## config.mk

```make
export PLATFORM = ihp-sg13g2
export DESIGN_NAME = spmv_mem_arbiter_flat
export DESIGN_NICKNAME = d
export VERILOG_FILES = /design/src/rtl/spmv_mem_arbiter_if.sv /design/src/rtl/spmv_mem_arbiter.sv /design/src/flat_wrapper.sv
export SDC_FILE = /design/constraint.sdc
export NUM_CORES = 1
export LEC_CHECK = 0
export BUFFER_PORTS_ARGS = -buffer_cell sg13g2_buf_4
export CORE_MARGIN = 20
export CORE_UTILIZATION = 30
export DETAILED_ROUTE_END_ITERATION = 10
export PLACE_DENSITY = 0.64
export SYNTH_ARGS = -nofsm -noshare
export SYNTH_HDL_FRONTEND = slang
export SYNTH_SLANG_ARGS = --single-unit
```

## constraint.sdc

```tcl
create_clock -name clk -period 12.15 [get_ports clk]
set_clock_uncertainty 0.2 [all_clocks]
set_input_delay 2.43 -clock clk [delete_from_list [all_inputs] [get_ports clk]]
set_output_delay 2.43 -clock clk [all_outputs]
set_load 0.005 [all_outputs]
```

## src/rtl/spmv_mem_arbiter_if.sv

```systemverilog
// Bus bundle between the PE request FIFOs, the arbiter and the memory controller.
// The arbiter connects through the slave modport; the environment
// (request FIFOs plus memory controller) connects through the master modport.
interface spmv_mem_arbiter_if #(
  parameter int ADDR_W = 48,
  parameter int DATA_W = 64
);
  // Store requester
  logic              st_valid;
  logic [ADDR_W-1:0] st_addr;
  logic [DATA_W-1:0] st_data;
  logic              st_ack;
  // Cache load requester
  logic              cache_valid;
  logic [ADDR_W-1:0] cache_addr;
  logic              cache_ack;
  // Decoder load requester
  logic              dec_valid;
  logic [ADDR_W-1:0] dec_addr;
  logic [1:0]        dec_tag;
  logic              dec_ack;
  // Memory request side
  logic              req_mem_ld;
  logic              req_mem_st;
  logic [ADDR_W-1:0] req_mem_addr;
  logic [DATA_W-1:0] req_mem_d_or_tag;
  logic              req_mem_stall;
  // Memory response side
  logic              rsp_mem_push;
  logic [2:0]        rsp_mem_tag;
  logic [DATA_W-1:0] rsp_mem_q;
  // Routed responses and status
  logic              cache_rsp_push;
  logic              dec_rsp_push;
  logic [1:0]        dec_rsp_tag;
  logic [DATA_W-1:0] rsp_q;
  logic [5:0]        outstanding;
  logic              idle;
  logic              rsp_underflow;

  modport slave (
    input  st_valid, st_addr, st_data,
    output st_ack,
    input  cache_valid, cache_addr,
    output cache_ack,
    input  dec_valid, dec_addr, dec_tag,
    output dec_ack,
    output req_mem_ld, req_mem_st, req_mem_addr, req_mem_d_or_tag,
    input  req_mem_stall,
    input  rsp_mem_push, rsp_mem_tag, rsp_mem_q,
    output cache_rsp_push, dec_rsp_push, dec_rsp_tag, rsp_q,
    output outstanding, idle, rsp_underflow
  );

  modport master (
    output st_valid, st_addr, st_data,
    input  st_ack,
    output cache_valid, cache_addr,
    input  cache_ack,
    output dec_valid, dec_addr, dec_tag,
    input  dec_ack,
    input  req_mem_ld, req_mem_st, req_mem_addr, req_mem_d_or_tag,
    output req_mem_stall,
    output rsp_mem_push, rsp_mem_tag, rsp_mem_q,
    input  cache_rsp_push, dec_rsp_push, dec_rsp_tag, rsp_q,
    input  outstanding, idle, rsp_underflow
  );
endinterface

```

## src/rtl/spmv_mem_arbiter.sv

```systemverilog
// Memory port arbiter for one SpMV PE: picks one of store / cache load /
// decoder load per cycle, issues it one cycle later, tracks load credits and
// steers tagged load responses back to the cache or the decoder.
module spmv_mem_arbiter #(
  parameter int ADDR_W          = 48,
  parameter int DATA_W          = 64,
  parameter int MAX_OUTSTANDING = 32,
  parameter int STARVE_LIMIT    = 8
) (
  input logic clk,
  input logic rst,
  spmv_mem_arbiter_if.slave bus
);

  localparam int         SW          = $clog2(STARVE_LIMIT + 1);
  localparam logic [5:0] MAX_OUT     = 6'(MAX_OUTSTANDING);
  localparam logic [SW-1:0] STARVE_MAX = SW'(STARVE_LIMIT);

  typedef enum logic [1:0] {GNT_NONE, GNT_ST, GNT_CACHE, GNT_DEC} grant_e;

  grant_e              grant;
  logic                ld_ok;
  logic                ld_ack;
  logic [SW-1:0]       starve_cnt;
  logic [5:0]          out_cnt;
  logic                underflow;
  logic                issue_st;
  logic                issue_ld;
  logic [ADDR_W-1:0]   issue_addr;
  logic [DATA_W-1:0]   issue_data;
  logic                cache_push;
  logic                dec_push;
  logic [1:0]          dec_tag_r;
  logic [DATA_W-1:0]   rsp_q_r;

  assign ld_ok  = out_cnt < MAX_OUT;
  assign ld_ack = (grant == GNT_CACHE) || (grant == GNT_DEC);

  // Pick this cycle's winner; a starved decoder overrides the fixed priority.
  always_comb begin
    grant = GNT_NONE;
    if (!rst && !bus.req_mem_stall) begin
      if (bus.dec_valid && ld_ok && starve_cnt == STARVE_MAX) grant = GNT_DEC;
      else if (bus.st_valid)                                  grant = GNT_ST;
      else if (bus.cache_valid && ld_ok)                      grant = GNT_CACHE;
      else if (bus.dec_valid && ld_ok)                        grant = GNT_DEC;
    end
  end

  assign bus.st_ack    = (grant == GNT_ST);
  assign bus.cache_ack = (grant == GNT_CACHE);
  assign bus.dec_ack   = (grant == GNT_DEC);

  // Count how often an eligible, waiting decoder loses; cleared when it wins.
  always_ff @(posedge clk or posedge rst) begin
    if (rst) begin
      starve_cnt <= '0;
    end else if (grant == GNT_DEC) begin
      starve_cnt <= '0;
    end else if (bus.dec_valid && ld_ok && !bus.req_mem_stall &&
                 grant != GNT_NONE && starve_cnt != STARVE_MAX) begin
      starve_cnt <= starve_cnt + SW'(1);
    end
  end

  // Register the granted request so it pulses on the memory port next cycle.
  always_ff @(posedge clk or posedge rst) begin
    if (rst) begin
      issue_st   <= 1'b0;
      issue_ld   <= 1'b0;
      issue_addr <= '0;
      issue_data <= '0;
    end else begin
      issue_st <= (grant == GNT_ST);
      issue_ld <= ld_ack;
      case (grant)
        GNT_ST: begin
          issue_addr <= bus.st_addr;
          issue_data <= bus.st_data;
        end
        GNT_CACHE: begin
          issue_addr <= bus.cache_addr;
          issue_data <= DATA_W'(3'b001);
        end
        GNT_DEC: begin
          issue_addr <= bus.dec_addr;
          issue_data <= DATA_W'({bus.dec_tag, 1'b0});
        end
        default: ;
      endcase
    end
  end

  // Load credits: +1 on a load grant, -1 on a response; a stray response is flagged.
  always_ff @(posedge clk or posedge rst) begin
    if (rst) begin
      out_cnt   <= '0;
      underflow <= 1'b0;
    end else begin
      case ({ld_ack, bus.rsp_mem_push})
        2'b10: out_cnt <= out_cnt + 6'd1;
        2'b01: begin
          if (out_cnt == '0) underflow <= 1'b1;
          else               out_cnt   <= out_cnt - 6'd1;
        end
        default: ;
      endcase
    end
  end

  // Route each load response by tag bit 0, one stage after it arrives.
  always_ff @(posedge clk or posedge rst) begin
    if (rst) begin
      cache_push <= 1'b0;
      dec_push   <= 1'b0;
      dec_tag_r  <= '0;
      rsp_q_r    <= '0;
    end else begin
      cache_push <= bus.rsp_mem_push &&  bus.rsp_mem_tag[0];
      dec_push   <= bus.rsp_mem_push && !bus.rsp_mem_tag[0];
      if (bus.rsp_mem_push) rsp_q_r <= bus.rsp_mem_q;
      if (bus.rsp_mem_push && !bus.rsp_mem_tag[0]) dec_tag_r <= bus.rsp_mem_tag[2:1];
    end
  end

  assign bus.req_mem_st       = issue_st;
  assign bus.req_mem_ld       = issue_ld;
  assign bus.req_mem_addr     = issue_addr;
  assign bus.req_mem_d_or_tag = issue_data;
  assign bus.outstanding      = out_cnt;
  assign bus.rsp_underflow    = underflow;
  assign bus.cache_rsp_push   = cache_push;
  assign bus.dec_rsp_push     = dec_push;
  assign bus.dec_rsp_tag      = dec_tag_r;
  assign bus.rsp_q            = rsp_q_r;
  assign bus.idle = !bus.st_valid && !bus.cache_valid && !bus.dec_valid &&
                    out_cnt == '0 && !issue_ld && !issue_st;

endmodule

```

## src/flat_wrapper.sv

```systemverilog
// flat-port wrapper written by rule: the top's interface ports become plain ports
module spmv_mem_arbiter_flat 
#(
  parameter int ADDR_W          = 48,
  parameter int DATA_W          = 64,
  parameter int MAX_OUTSTANDING = 32,
  parameter int STARVE_LIMIT    = 8
)
  (clk, rst, bus_st_valid, bus_st_addr, bus_st_data, bus_st_ack, bus_cache_valid, bus_cache_addr, bus_cache_ack, bus_dec_valid, bus_dec_addr, bus_dec_tag, bus_dec_ack, bus_req_mem_ld, bus_req_mem_st, bus_req_mem_addr, bus_req_mem_d_or_tag, bus_req_mem_stall, bus_rsp_mem_push, bus_rsp_mem_tag, bus_rsp_mem_q, bus_cache_rsp_push, bus_dec_rsp_push, bus_dec_rsp_tag, bus_rsp_q, bus_outstanding, bus_idle, bus_rsp_underflow);
  spmv_mem_arbiter_if #(.ADDR_W(ADDR_W), .DATA_W(DATA_W)) bus_i ();
  input logic clk;
  input logic rst;
  input wire logic [$bits(bus_i.st_valid)-1:0] bus_st_valid;
  input wire logic [$bits(bus_i.st_addr)-1:0] bus_st_addr;
  input wire logic [$bits(bus_i.st_data)-1:0] bus_st_data;
  output wire logic [$bits(bus_i.st_ack)-1:0] bus_st_ack;
  input wire logic [$bits(bus_i.cache_valid)-1:0] bus_cache_valid;
  input wire logic [$bits(bus_i.cache_addr)-1:0] bus_cache_addr;
  output wire logic [$bits(bus_i.cache_ack)-1:0] bus_cache_ack;
  input wire logic [$bits(bus_i.dec_valid)-1:0] bus_dec_valid;
  input wire logic [$bits(bus_i.dec_addr)-1:0] bus_dec_addr;
  input wire logic [$bits(bus_i.dec_tag)-1:0] bus_dec_tag;
  output wire logic [$bits(bus_i.dec_ack)-1:0] bus_dec_ack;
  output wire logic [$bits(bus_i.req_mem_ld)-1:0] bus_req_mem_ld;
  output wire logic [$bits(bus_i.req_mem_st)-1:0] bus_req_mem_st;
  output wire logic [$bits(bus_i.req_mem_addr)-1:0] bus_req_mem_addr;
  output wire logic [$bits(bus_i.req_mem_d_or_tag)-1:0] bus_req_mem_d_or_tag;
  input wire logic [$bits(bus_i.req_mem_stall)-1:0] bus_req_mem_stall;
  input wire logic [$bits(bus_i.rsp_mem_push)-1:0] bus_rsp_mem_push;
  input wire logic [$bits(bus_i.rsp_mem_tag)-1:0] bus_rsp_mem_tag;
  input wire logic [$bits(bus_i.rsp_mem_q)-1:0] bus_rsp_mem_q;
  output wire logic [$bits(bus_i.cache_rsp_push)-1:0] bus_cache_rsp_push;
  output wire logic [$bits(bus_i.dec_rsp_push)-1:0] bus_dec_rsp_push;
  output wire logic [$bits(bus_i.dec_rsp_tag)-1:0] bus_dec_rsp_tag;
  output wire logic [$bits(bus_i.rsp_q)-1:0] bus_rsp_q;
  output wire logic [$bits(bus_i.outstanding)-1:0] bus_outstanding;
  output wire logic [$bits(bus_i.idle)-1:0] bus_idle;
  output wire logic [$bits(bus_i.rsp_underflow)-1:0] bus_rsp_underflow;
  assign bus_i.st_valid = bus_st_valid;
  assign bus_i.st_addr = bus_st_addr;
  assign bus_i.st_data = bus_st_data;
  assign bus_st_ack = bus_i.st_ack;
  assign bus_i.cache_valid = bus_cache_valid;
  assign bus_i.cache_addr = bus_cache_addr;
  assign bus_cache_ack = bus_i.cache_ack;
  assign bus_i.dec_valid = bus_dec_valid;
  assign bus_i.dec_addr = bus_dec_addr;
  assign bus_i.dec_tag = bus_dec_tag;
  assign bus_dec_ack = bus_i.dec_ack;
  assign bus_req_mem_ld = bus_i.req_mem_ld;
  assign bus_req_mem_st = bus_i.req_mem_st;
  assign bus_req_mem_addr = bus_i.req_mem_addr;
  assign bus_req_mem_d_or_tag = bus_i.req_mem_d_or_tag;
  assign bus_i.req_mem_stall = bus_req_mem_stall;
  assign bus_i.rsp_mem_push = bus_rsp_mem_push;
  assign bus_i.rsp_mem_tag = bus_rsp_mem_tag;
  assign bus_i.rsp_mem_q = bus_rsp_mem_q;
  assign bus_cache_rsp_push = bus_i.cache_rsp_push;
  assign bus_dec_rsp_push = bus_i.dec_rsp_push;
  assign bus_dec_rsp_tag = bus_i.dec_rsp_tag;
  assign bus_rsp_q = bus_i.rsp_q;
  assign bus_outstanding = bus_i.outstanding;
  assign bus_idle = bus_i.idle;
  assign bus_rsp_underflow = bus_i.rsp_underflow;
  spmv_mem_arbiter #(.ADDR_W(ADDR_W), .DATA_W(DATA_W), .MAX_OUTSTANDING(MAX_OUTSTANDING), .STARVE_LIMIT(STARVE_LIMIT)) u_core (.clk(clk), .rst(rst), .bus(bus_i));
endmodule
```

### After elaboration in Yosys (flattened, before gate mapping)

Cells that the tools add are included.

| storage, ports and cells | value |
|---|---|
| register bits | 193 |
| input bits | 284 |
| word-level logic and storage cells | 64 |
| output and inout port bits | 193 |

| operators by class | value |
|---|---|
| mux-type cells | 11 |
| reductions and logical operators | 30 |
| equal/unequal tests | 8 |
| add/subtract/negate cells | 3 |
| $lt $le $gt $ge | 1 |

Operators with widths:

| kind | count |
|---|---|
| $pmux W64 S3 | 1 |
| $pmux W48 S3 | 1 |
| $logic_and A1 B1 Y1 | 14 |
| $pmux W6 S2 | 1 |
| $mux W2 | 5 |
| $logic_not A1 Y1 | 8 |
| $mux W4 | 2 |
| $add A6 B1 Y6 const B | 1 |
| $eq A2 B2 Y1 const B | 3 |
| $logic_not A6 Y1 | 1 |
| $lt A6 B6 Y1 const B | 1 |
| $mux W6 | 1 |
| $reduce_bool A2 Y1 | 3 |
| $sub A6 B1 Y6 const B | 1 |
| $add A4 B1 Y4 const B | 1 |
| $eq A2 B1 Y1 const B | 2 |
| $eq A4 B4 Y1 const B | 1 |
| $ne A4 B4 Y1 const B | 1 |
| $reduce_and A2 Y1 | 2 |
| $reduce_bool A3 Y1 | 1 |
| $ne A2 B2 Y1 const B | 1 |
| $logic_or A1 B1 Y1 | 1 |

### Longest topological paths before layout

Gate-level depths: netlist of run 1.

| depth | value |
|---|---|
| word-level depth | 12 |
| depth in mapped cells | 8 |
| gate-level depth less buffers | 5 |

### Worst setup path before layout of run 1

No wires, ideal clock.

| timing | value |
|---|---|
| path type | input to output |
| start point | input port bus_dec_valid |
| end point | output port bus_st_ack |
| cell stages on the path | 5 |
| arrival | 2.959 ns |
| path slack | 6.561 ns |
| data required time | 9.520 ns |
| cell sequence | nor2b_2 -> nand4_1 -> buf_2 -> and3_2 -> buf_2 |

| on the way | value |
|---|---|
| word-level cells in the longest chain between the ends | 7 |

Ends and longest elaborated chain:

| element | line | text |
|---|---|---|
| start: declaration | flat_wrapper.sv:20 | `input wire logic [$bits(bus_i.dec_valid)-1:0] bus_dec_valid;` |
| $logic_and A1 B1 Y1 (*) | spmv_mem_arbiter.sv:43, spmv_mem_arbiter.sv:46 |  |
| $mux W2 | spmv_mem_arbiter.sv:46 | `else if (bus.dec_valid && ld_ok) grant = GNT_DEC;` |
| $mux W2 | spmv_mem_arbiter.sv:45 | `else if (bus.cache_valid && ld_ok) grant = GNT_CACHE;` |
| $mux W2 | spmv_mem_arbiter.sv:44 | `else if (bus.st_valid) grant = GNT_ST;` |
| $mux W2 (*) | spmv_mem_arbiter.sv:43 | `if (bus.dec_valid && ld_ok && starve_cnt == STARVE_MAX) grant = GNT_DEC;` |
| $mux W2 (*) | spmv_mem_arbiter.sv:42 | `if (!rst && !bus.req_mem_stall) begin` |
| $eq A2 B1 Y1 (*) | spmv_mem_arbiter.sv:50 | `assign bus.st_ack = (grant == GNT_ST);` |
| end: declaration | flat_wrapper.sv:16 | `output wire logic [$bits(bus_i.st_ack)-1:0] bus_st_ack;` |

Every way passes the cells marked *; elsewhere a longest branch is shown, timed or not.

### Worst setup path in the final report of run 1

Ends and elaborated chain as after synthesis.

==> results.json, run 1 <==
{
  "hp-class": "reg2reg",
  "synth_area_um2": 16300,
  "cts_hold_buf": 0,
  "power_leakage_uw": 1.96,
  "ys_seq_area_share_pct": 58.1,
  "fmax_mhz": 165,
  "cp.required_ns": 9.52,
  "status": "complete, but fails checks",
  "dr.pass1.iters": 4,
  "cts_tree": "done",
  "track_usage_pct": 8.83,
  "postCtsSetupRepairBufs": 0,
  "ys_types": 32,
  "hp-start": "u_core.bus.rsp_underflow",
  "end_kind": "primary output",
  "drc": 0,
  "hold_end": "u_core.bus.rsp_underflow",
  "cp_max_fo": 8,
  "yosys.area.top_type_share_pct": 58.1,
  "placed_cells": 1411,
  "syn_inst": 881,
  "grt_overflow": 0,
  "finalWirelength_um": 51500,
  "antenna_found_initial": 0,
  "synth-main-ff-cell": "dfrbpq_1",
  "rsz0062_at_grt": "false",
  "ys_top_cells_by_count": "193 x dfrbpq_1, 112 x inv_1, 109 x a21oi_1, 105 x a22oi_1, 71 x mux2_1",
  "postSynthNetCount": 1165,
  "worstSetupPathType": "in2out",
  "rr_worst_depth": 7,
  "cp_data_arrival_time_ns": 3.44,
  "slew_headroom_pct": 82.5,
  "maxSlewViolCount": 0,
  "syn_area_per_cell_um2": 18.5,
  "grt_pass1_vias": 9199,
  "clkLatencyLatePin_ns": 0.37,
  "die_height_um": 273,
  "core_area_um2": 52700,
  "ys_warn_count": 1,
  "drive_gt1_share_pct": 36.5,
  "drv_fanout": 1,
  "irDropWorstVdd_v": 0.00195,
  "diodes": 0,
  "post_cts_resized": 0,
  "fp.dieW_um": 273,
  "rrSetupSlack_ns": 10.12,
  "rr_startpoint": "u_core.bus.outstanding[5]",
  "setup_viol": 0,
  "port_buffers": 476,
  "violations": "fanout limit",
  "gp_congestion": 0.619,
  "vias": 8336,
  "cts.path.max_buffers": 3,
  "synth_most_common_cell": "dfrbpq_1",
  "hold_viol_final": 0,
  "cp-start-kind": "input pin",
  "r2r-end": "u_core.bus.req_mem_addr[22]",
  "ant_nets": 0,
  "num_io_pins": 477,
  "start_util_pct": 30.9,
  "root_buffer": "buf_8",
  "maxCapViolCount": 0,
  "grt_max_degree": 17,
  "path_clk_slew_ns": 0.03,
  "syn2layout_area_growth_pct": 52.3,
  "cts_buffers": 49,
  "fin_setup_tns_ns": 0,
  "drt-initial-drc-count": 256,
  "dp_hpwl_um": 43700,
  "routedWlPerCell_um": 35.2,
  "die-area_um2": 74500,
  "clock-sinks": 193,
  "fin_nets": 1746,
  "synthTopCellsByArea": "dfrbpq_1 58%, mux2_1 7.9%, a22oi_1 7.0%, a21oi_1 6.1%, inv_1 3.7%",
  "vias_per_cell": 5.71,
  "cts_max_level": 5,
  "rows": 60,
  "ys_ff_latch": 193,
  "tightestPinTransition_ns": 0.439,
  "whs_path_depth": 1,
  "period_share_pct": 50.0,
  "finalCriticalPeriod_ns": 6.07,
  "final_cells": 1461,
  "taps": 0,
  "yosysTopAreaCell": "dfrbpq_1",
  "power_density_nw_per_um2": 83.0,
  "grt_pass1_wl_um": 73200
}
-- stage by stage --
| stage | cell area (µm²) | util [%] | hold slack [ns] | total power, µW | worst slack, ns |
|---|---|---|---|---|---|
| after floorplan | 16300 | - | 0.0728 | 1210 | 6.04 |
| after global placement | 23300 | 44.2 | 0.0801 | 1460 | 6.07 |
| after detailed placement | 23300 | 44.2 | 0.0911 | 1470 | 6.01 |
| after CTS | 24800 | 47.0 | 0.0989 | 2070 | 6.01 |
| after global routing | 24800 | 47.0 | 0.106 | 2140 | 5.92 |
| final | 24800 | 47.0 | 0.0908 | 2060 | 6.08 |
-- metal layers --
layer	wire, µm	track usage, %	share of wire [%]
Metal5	7	0	0.014
Metal4	507	0.00581	0.98
Metal3	25100	15.6	49
Metal2	25900	20.1	50
-- kinds of logic after synthesis --
group / count (synthesis) / share of synthesized area, %
compound gates: 274 / 16.5
buf+inv: 182 / 8.73
simple gates: 156 / 8.23
xor+xnor: 5 / 0.446
flops: 193 / 58.1
mux: 71 / 7.92
-- how the worst max path moves through the flow --
stage / start / end / slack [ns] / cells past startpoint
3_3_place_gp: bus_dec_valid / bus_st_ack / 6.07 / 5
5_1_grt: bus_dec_valid / bus_st_ack / 5.92 / 5
4_1_cts: bus_dec_valid / bus_st_ack / 6.01 / 5
6_report: bus_dec_valid / bus_st_ack / 6.08 / 5
2_1_floorplan: rst / u_core.bus.cache_rsp_push / 6.04 / 1
3_5_place_dp: bus_dec_valid / bus_st_ack / 6.01 / 5
-- sequential cells by signal, summed over array words and instances, names as in the netlist --
register,flops
u_core.bus.dec_rsp_push,1
u_core.bus.rsp_q,64
u_core.starve_cnt,4
u_core.bus.outstanding,6
u_core.bus.rsp_underflow,1
u_core.bus.dec_rsp_tag,2
u_core.bus.req_mem_st,1
u_core.bus.req_mem_ld,1
u_core.bus.cache_rsp_push,1
u_core.bus.req_mem_d_or_tag,64
u_core.bus.req_mem_addr,48
-- worst max-delay path, stage by stage --
cell and delay (ns):
buf_4 0.08, nor2b_2 0.13, nand4_1 0.40, and3_2 0.29, buf_4 0.11
-- report_power, final --
part           internal, µW  switching (µW)
Clock                   391             206
Sequential             1010            56.8
Combinational           229             159
Total                  1630             421
-- layout by cell type, fill, tap and decap left out, drive strengths merged --
| master | count |
|---|---|
| xor2 | 2 |
| o21ai | 56 |
| or4 | 1 |
| nor4 | 4 |
| a21o | 2 |
| nand4 | 3 |
| nand2b | 9 |
| or3 | 1 |
| nand2 | 64 |
| mux2 | 71 |
| nor2 | 8 |
| nor2b | 3 |
| buf | 649 |
| nor3 | 5 |
| xnor2 | 3 |
| a22oi | 105 |
| and3 | 2 |
| or2 | 2 |
| a21oi | 111 |
| inv | 113 |
| and2 | 50 |
| dfrbpq | 193 |
| nand3 | 4 |
-- area by class of cell --
| type | count | area, µm² |
|---|---|---|
| multi-input cells | 506 | 5390 |
| fillers | 3083 | 27900 |
| flip-flops and latches | 193 | 9450 |
| repair buffers | 600 | 7810 |
| inverters | 112 | 610 |
| clock inverters | 1 | 5.44 |
| clock buffers | 49 | 1500 |
(Power assumes the default switching activity.)
==> run 2, diff against run 1 <==
--- a/config.mk
+++ b/config.mk
@@ -5,11 +5,12 @@
 export SDC_FILE = /design/constraint.sdc
 export NUM_CORES = 1
 export LEC_CHECK = 0
+export ABC_AREA = 1
 export BUFFER_PORTS_ARGS = -buffer_cell sg13g2_buf_4
 export CORE_MARGIN = 20
 export CORE_UTILIZATION = 30
 export DETAILED_ROUTE_END_ITERATION = 10
-export PLACE_DENSITY = 0.64
+export PLACE_DENSITY = 0.65
 export SYNTH_ARGS = -nofsm -noshare
 export SYNTH_HDL_FRONTEND = slang
 export SYNTH_SLANG_ARGS = --single-unit
==> constraint.sdc (replaced) <==
create_clock -name clk -period 5.8 [get_ports clk]
set_clock_uncertainty 0.2 [all_clocks]
set_input_delay 1.16 -clock clk [delete_from_list [all_inputs] [get_ports clk]]
set_output_delay 1.16 -clock clk [all_outputs]
set_load 0.005 [all_outputs]
==> results.json, run 2 <==
{
  "cp_data_arrival_time_ns": 2.06,
  "drt-initial-drc-count": 450,
  "layout_commonest_cell": "buf_4",
  "taps": 0,
  "rsz0062_at_grt": "false",
  "start_util_pct": 30.9,
  "routedWlPerCell_um": 36.6,
  "vias": 7814,
  "comb_power_share_pct": 22.7,
  "root_buffer": "buf_8",
  "end_kind": "primary output",
  "maxCapViolCount": 0,
  "placed_cell_area_um2": 22400,
  "dp_hpwl_um": 43100,
  "synth_most_common_cell": "dfrbpq_1",
  "setup_viol": 0,
  "ys_warn_count": 1,
  "gp_congestion": 0.605,
  "path_clk_slew_ns": 0.03,
  "die_height_um": 265,
  "switchingPower_uw": 1050,
  "drive_gt1_share_pct": 39.4,
  "seqCellArea_um2": 9450,
  "rr_worst_depth": 13,
  "violations": "fanout limit",
  "cp_max_fo": 3,
  "post_cts_resized": 0,
  "period_share_pct": 59.0,
  "finalWirelength_um": 50400,
  "status": "complete, but fails checks",
  "fin_area_um2": 23900,
  "syn_area_per_cell_um2": 19.1,
  "final_cell_mix": "476 x buf_4, 193 x dfrbpq_1, 132 x inv_1, 110 x nand2_1, 101 x buf_1",
  "power.internal_uw": 3770,
  "syn_inst": 798,
  "rows": 58,
  "cts.path.max_buffers": 3,
  "drc": 0,
  "antenna_found_initial": 0,
  "drv_fanout": 1,
  "swShare_pct": 21.7,
  "grt_overflow": 0,
  "hp-class": "reg2reg",
  "synth_area_um2": 15300,
  "num-fill-cells": 2766,
  "grt_pass1_wl_um": 71200,
  "synth-main-ff-cell": "dfrbpq_1",
  "irDropWorstVdd_v": 0.00564,
  "whs_path_depth": 1,
  "clock-sinks": 193,
  "clock_power_share_pct": 25.7,
  "yosys.area.top_type_share_pct": 62.0,
  "clkLatencyLatePin_ns": 0.37,
  "tightestPinTransition_ns": 0.279,
  "grt_max_degree": 17,
  "dr.pass1.iters": 4,
  "multi_input_area_um2": 4570,
  "hold_viol_final": 0,
  "power_leakage_uw": 1.82,
  "grtUsagemetal2_pct": 22.4,
  "finalCriticalPeriod_ns": 3.42,
  "yosysTopAreaCell": "dfrbpq_1",
  "grt_use_metal3_pct": 15.2,
  "cp.required_ns": 4.44,
  "slew_headroom_pct": 88.9,
  "postSynthNetCount": 1082,
  "vias_per_cell": 5.68,
  "ys_types": 29,
  "worstSetupPathType": "in2out",
  "use_metal4_pct": 0.0801,
  "diodes": 0,
  "cts_tree": "done",
  "fmax_mhz": 292,
  "cts_buffers": 49,
  "cp-start-kind": "input pin",
  "synthTopCellsByArea": "dfrbpq_1 62%, mux2_1 7.9%, nand2_1 5.2%, o21ai_1 5.0%, inv_1 4.7%",
  "ant_nets": 0,
  "busiest_layer": "Metal2",
  "die-area_um2": 70500,
  "ys_top_cells_by_count": "193 x dfrbpq_1, 131 x inv_1, 110 x nand2_1, 84 x o21ai_1, 66 x mux2_1",
  "ys_seq_area_share_pct": 62.0,
  "ys_ff_latch": 193,
  "syn2layout_area_growth_pct": 56.9,
  "track_usage_pct": 9.24,
  "fin_nets": 1660,
  "port_buffers": 476,
  "fp.dieW_um": 265,
  "postCtsSetupRepairBufs": 0,
  "cts_hold_buf": 0,
  "power.share.sequential_pct": 51.6,
  "core_area_um2": 49400,
  "grt_pass1_vias": 8662,
  "maxSlewViolCount": 0,
  "power_density_nw_per_um2": 201,
  "fin_setup_tns_ns": 0,
  "num_io_pins": 477,
  "cts_max_level": 5
}
[run 2: cell types whose count changed in the layout (fill, tap and decap cells not counted), sizes merged, moves of 7 or more]
cell	change
a21oi	-105
nand3	+10
a22oi	-40
and2	-50
o21ai	+28
buf	-23
nand2b	-7
nor2	+7
nand2	+55
a221oi	+34
inv	+23
[run 2: worst paths after layout]
kind / to / start / slack (ns)
min in group asynchronous: u_core.bus.req_mem_addr[15] / rst / 0.90
worst min-delay path: u_core.bus.rsp_underflow / u_core.bus.rsp_underflow / 0.09
worst max register to register: u_core.bus.req_mem_d_or_tag[61] / u_core.bus.outstanding[5] / 3.37
worst max-delay path: bus_st_ack / bus_dec_valid / 2.38
max in group asynchronous: u_core.bus.rsp_underflow / rst / 3.40
worst min register to register: u_core.bus.rsp_underflow / u_core.bus.rsp_underflow / 0.09
[run 2: layer usage]
| metal | wire [µm] | share of wire, % | vias to the layer above |
|---|---|---|---|
| Metal1 | - | - | 3995 |
| Metal2 | 26200 | 52 | 3682 |
| Metal5 | 25 | 0.050 | - |
| Metal4 | 1040 | 2.1 | 4 |
| Metal3 | 23000 | 46 | 133 |
[run 2: kinds of logic after synthesis]
kind of cell | after synthesis | share of synthesized area, %
compound gates | 191 | 13.5
xor+xnor | 5 | 0.476
buf+inv | 185 | 8.06
flops | 193 | 62.0
mux | 66 | 7.85
simple gates | 158 | 8.15
[run 2: critical path: stages]
cell and delay [ns]:
buf_4 0.07, inv_4 0.02, nor2_2 0.07, nand3_1 0.13, nand3_1 0.17, nand2_2 0.08
nor2_1 0.20, buf_4 0.16
[run 2: final cells by class]
class                   instances  share of cell area, %
clock buffers                  49                   6.28
clock inverters                 1                 0.0227
inverters                     135                   3.18
multi-input cells             420                   19.1
flip-flops and latches        193                   39.5
repair buffers                577                   31.9
[run 2: power by group through the flow]
stage          Combinational, µW  Sequential (µW)  Clock, µW
4_1_cts                     1110             2490       1260
3_5_place_dp                1110             2500          0
2_1_floorplan                369             2480          0
5_1_grt                     1200             2520       1320
3_3_place_gp                1100             2500          0
6_report                    1100             2490       1240
[run 2: per-stage QoR]
stage,setup slack (ns),hold slack [ns],cells,utilization [%],power [µW]
final,2.38,0.0865,1375,48.5,4820
after global routing,2.24,0.0995,1375,48.5,5040
after CTS,2.30,0.0909,1375,48.5,4870
after detailed placement,2.31,0.0830,1325,45.4,3610
after global placement,2.34,0.0800,1325,45.4,3600
after floorplan,0.958,0.0726,798,-,2850
==> run 3, diff against run 2 <==
--- a/config.mk
+++ b/config.mk
@@ -10,7 +10,7 @@
 export CORE_MARGIN = 20
 export CORE_UTILIZATION = 30
 export DETAILED_ROUTE_END_ITERATION = 10
-export PLACE_DENSITY = 0.65
+export PLACE_DENSITY = 0.67
 export SYNTH_ARGS = -nofsm -noshare
 export SYNTH_HDL_FRONTEND = slang
 export SYNTH_SLANG_ARGS = --single-unit
==> constraint.sdc (replaced) <==
create_clock -name clk -period 3.1 [get_ports clk]
set_clock_uncertainty 0.2 [all_clocks]
set_input_delay 0.62 -clock clk [delete_from_list [all_inputs] [get_ports clk]]
set_output_delay 0.62 -clock clk [all_outputs]
set_load 0.005 [all_outputs]
==> results.json, run 3 (same netlist as run 2, synthesis figures left out) <==
{
  "status": "complete, but fails checks",
  "violations": "fanout limit",
  "track_usage_pct": 9.03,
  "hp-start": "u_core.bus.rsp_underflow",
  "rr_worst_depth": 12,
  "layout_commonest_cell": "buf_4",
  "drive_gt1_share_pct": 39.7,
  "cts_hold_buf": 0,
  "vias_per_cell": 5.66,
  "fin_setup_tns_ns": 0,
  "crit_slowest_cell": "nor2_2",
  "ant_nets": 0,
  "cp_max_fo": 8,
  "syn2layout_area_growth_pct": 57.5,
  "core_area_um2": 49400,
  "wl_metal3_um": 23200,
  "cts.path.max_buffers": 3,
  "cp.required_ns": 2.28,
  "slew_headroom_pct": 82.5,
  "grt_overflow": 0,
  "hp-class": "reg2reg",
  "vias": 7837,
  "power_leakage_uw": 1.80,
  "maxSlewViolCount": 0,
  "routedWlPerCell_um": 35.5,
  "drv_fanout": 1,
  "num_io_pins": 477,
  "maxCapViolCount": 0,
  "diodes": 0,
  "rows": 58,
  "metal4_length_um": 904,
  "rsz0062_at_grt": "false",
  "end_kind": "primary output",
  "taps": 0,
  "die-area_um2": 70500,
  "drc": 0,
  "grt_pass1_wl_um": 70000,
  "postCtsSetupRepairBufs": 0,
  "power_density_nw_per_um2": 375,
  "clkLatencyLatePin_ns": 0.37,
  "period_share_pct": 81.6,
  "tightestPinTransition_ns": 0.438,
  "r2r-end": "u_core.bus.req_mem_addr[8]",
  "fmax_mhz": 396,
  "finalCriticalPeriod_ns": 2.53,
  "clock-sinks": 193,
  "power_uw": 9010,
  "cts_max_level": 5,
  "drt-initial-drc-count": 368,
  "worstSetupPathType": "in2out",
  "irDropWorstVdd_v": 0.00805,
  "fp.dieW_um": 265,
  "fin_nets": 1669,
  "rr_startpoint": "u_core.bus.outstanding[5]",
  "setup_viol": 0,
  "path_clk_slew_ns": 0.03,
  "die_height_um": 265,
  "rrSetupSlack_ns": 0.94,
  "num-fill-cells": 2783,
  "whs_path_depth": 1,
  "final_util_pct": 48.7,
  "hold_viol_final": 0,
  "grt_pass1_vias": 8603,
  "cp_data_arrival_time_ns": 1.71,
  "start_util_pct": 30.9,
  "dr.pass1.iters": 4,
  "cts_tree": "done",
  "metal2_length_um": 25000,
  "post_cts_resized": 0,
  "grt_max_degree": 17,
  "final_cell_mix": "476 x buf_4, 193 x dfrbpq_1, 131 x inv_1, 110 x nand2_1, 104 x buf_1",
  "gp_congestion": 0.606,
  "cts_buffers": 49,
  "max_stage_delay_ns": 0.29,
  "cp-start-kind": "input pin",
  "hold_end": "u_core.bus.rsp_underflow",
  "path_cells": "buf_4, inv_4, nor2_2, nand3_1, nand2_2, nand2_2, buf_1, nor2_2, buf_4",
  "finalWirelength_um": 49100,
  "port_buffers": 476,
  "antenna_found_initial": 0,
  "dp_hpwl_um": 41700,
  "root_buffer": "buf_8"
}
==> run 3: changes by cell type in the layout (fill, tap and decap cells not counted) <==
cell,previous run,this run
buf_2,0,5
buf_1,101,104
buf_8,33,34
inv_1,132,131
inv_2,1,2
==> run 3: area by class of cell <==
type / instances / area, µm² / share of cell area, %
clock buffer: 49 / 1500 / 6.26
timing repair buffer: 586 / 7730 / 32.2
sequential: 193 / 9450 / 39.4
multi-input combinational: 420 / 4570 / 19.0
inverter: 135 / 762 / 3.17
clock inverter: 1 / 5.44 / 0.0227
==> run 3: worst max-delay path, delay by kind of cell <==
kind                   cells  cell delay (ns)
buffers and inverters      4             0.49
AND/OR/NAND/NOR            5             0.60
==> run 3: worst max-delay path by stage <==
stage                    startpoint                          to  slack (ns)  cells past startpoint
floorplan                       rst   u_core.bus.cache_rsp_push        0.41                      1
detailed placement  bus_cache_valid  u_core.bus.req_mem_addr[5]        0.46                     14
CTS                   bus_dec_valid                  bus_st_ack        0.51                      8
finish                bus_dec_valid               bus_cache_ack        0.57                      9
global route          bus_dec_valid                  bus_st_ack        0.39                      8
global placement    bus_cache_valid  u_core.bus.req_mem_addr[0]        0.53                     14
==> run 3: power by group <==
| part | switching, µW | internal [µW] |
|---|---|---|
| Sequential | 304 | 4340 |
| Combinational | 863 | 1200 |
| Clock | 771 | 1530 |
| Total | 1940 | 7070 |
==> run 3: stage by stage <==
stage               instance area [µm²]  hold WS (ns)  setup WS, ns  instances
floorplan                         15300        0.0726         0.409        798
global placement                  22500        0.0828         0.531       1334
detailed placement                22500        0.0853         0.457       1334
CTS                               24000        0.0939         0.509       1384
global route                      24000         0.104         0.390       1384
finish                            24000        0.0878         0.572       1384
==> run 3: per-layer routing <==
layer / vias to the layer above / track usage [%] / share of wire (%)
Metal1: 4017 / - / -
Metal2: 3695 / 21.4 / 51
Metal3: 125 / 15.2 / 47
Metal4: 0 / 0.148 / 1.8
Metal5: - / 0 / 0
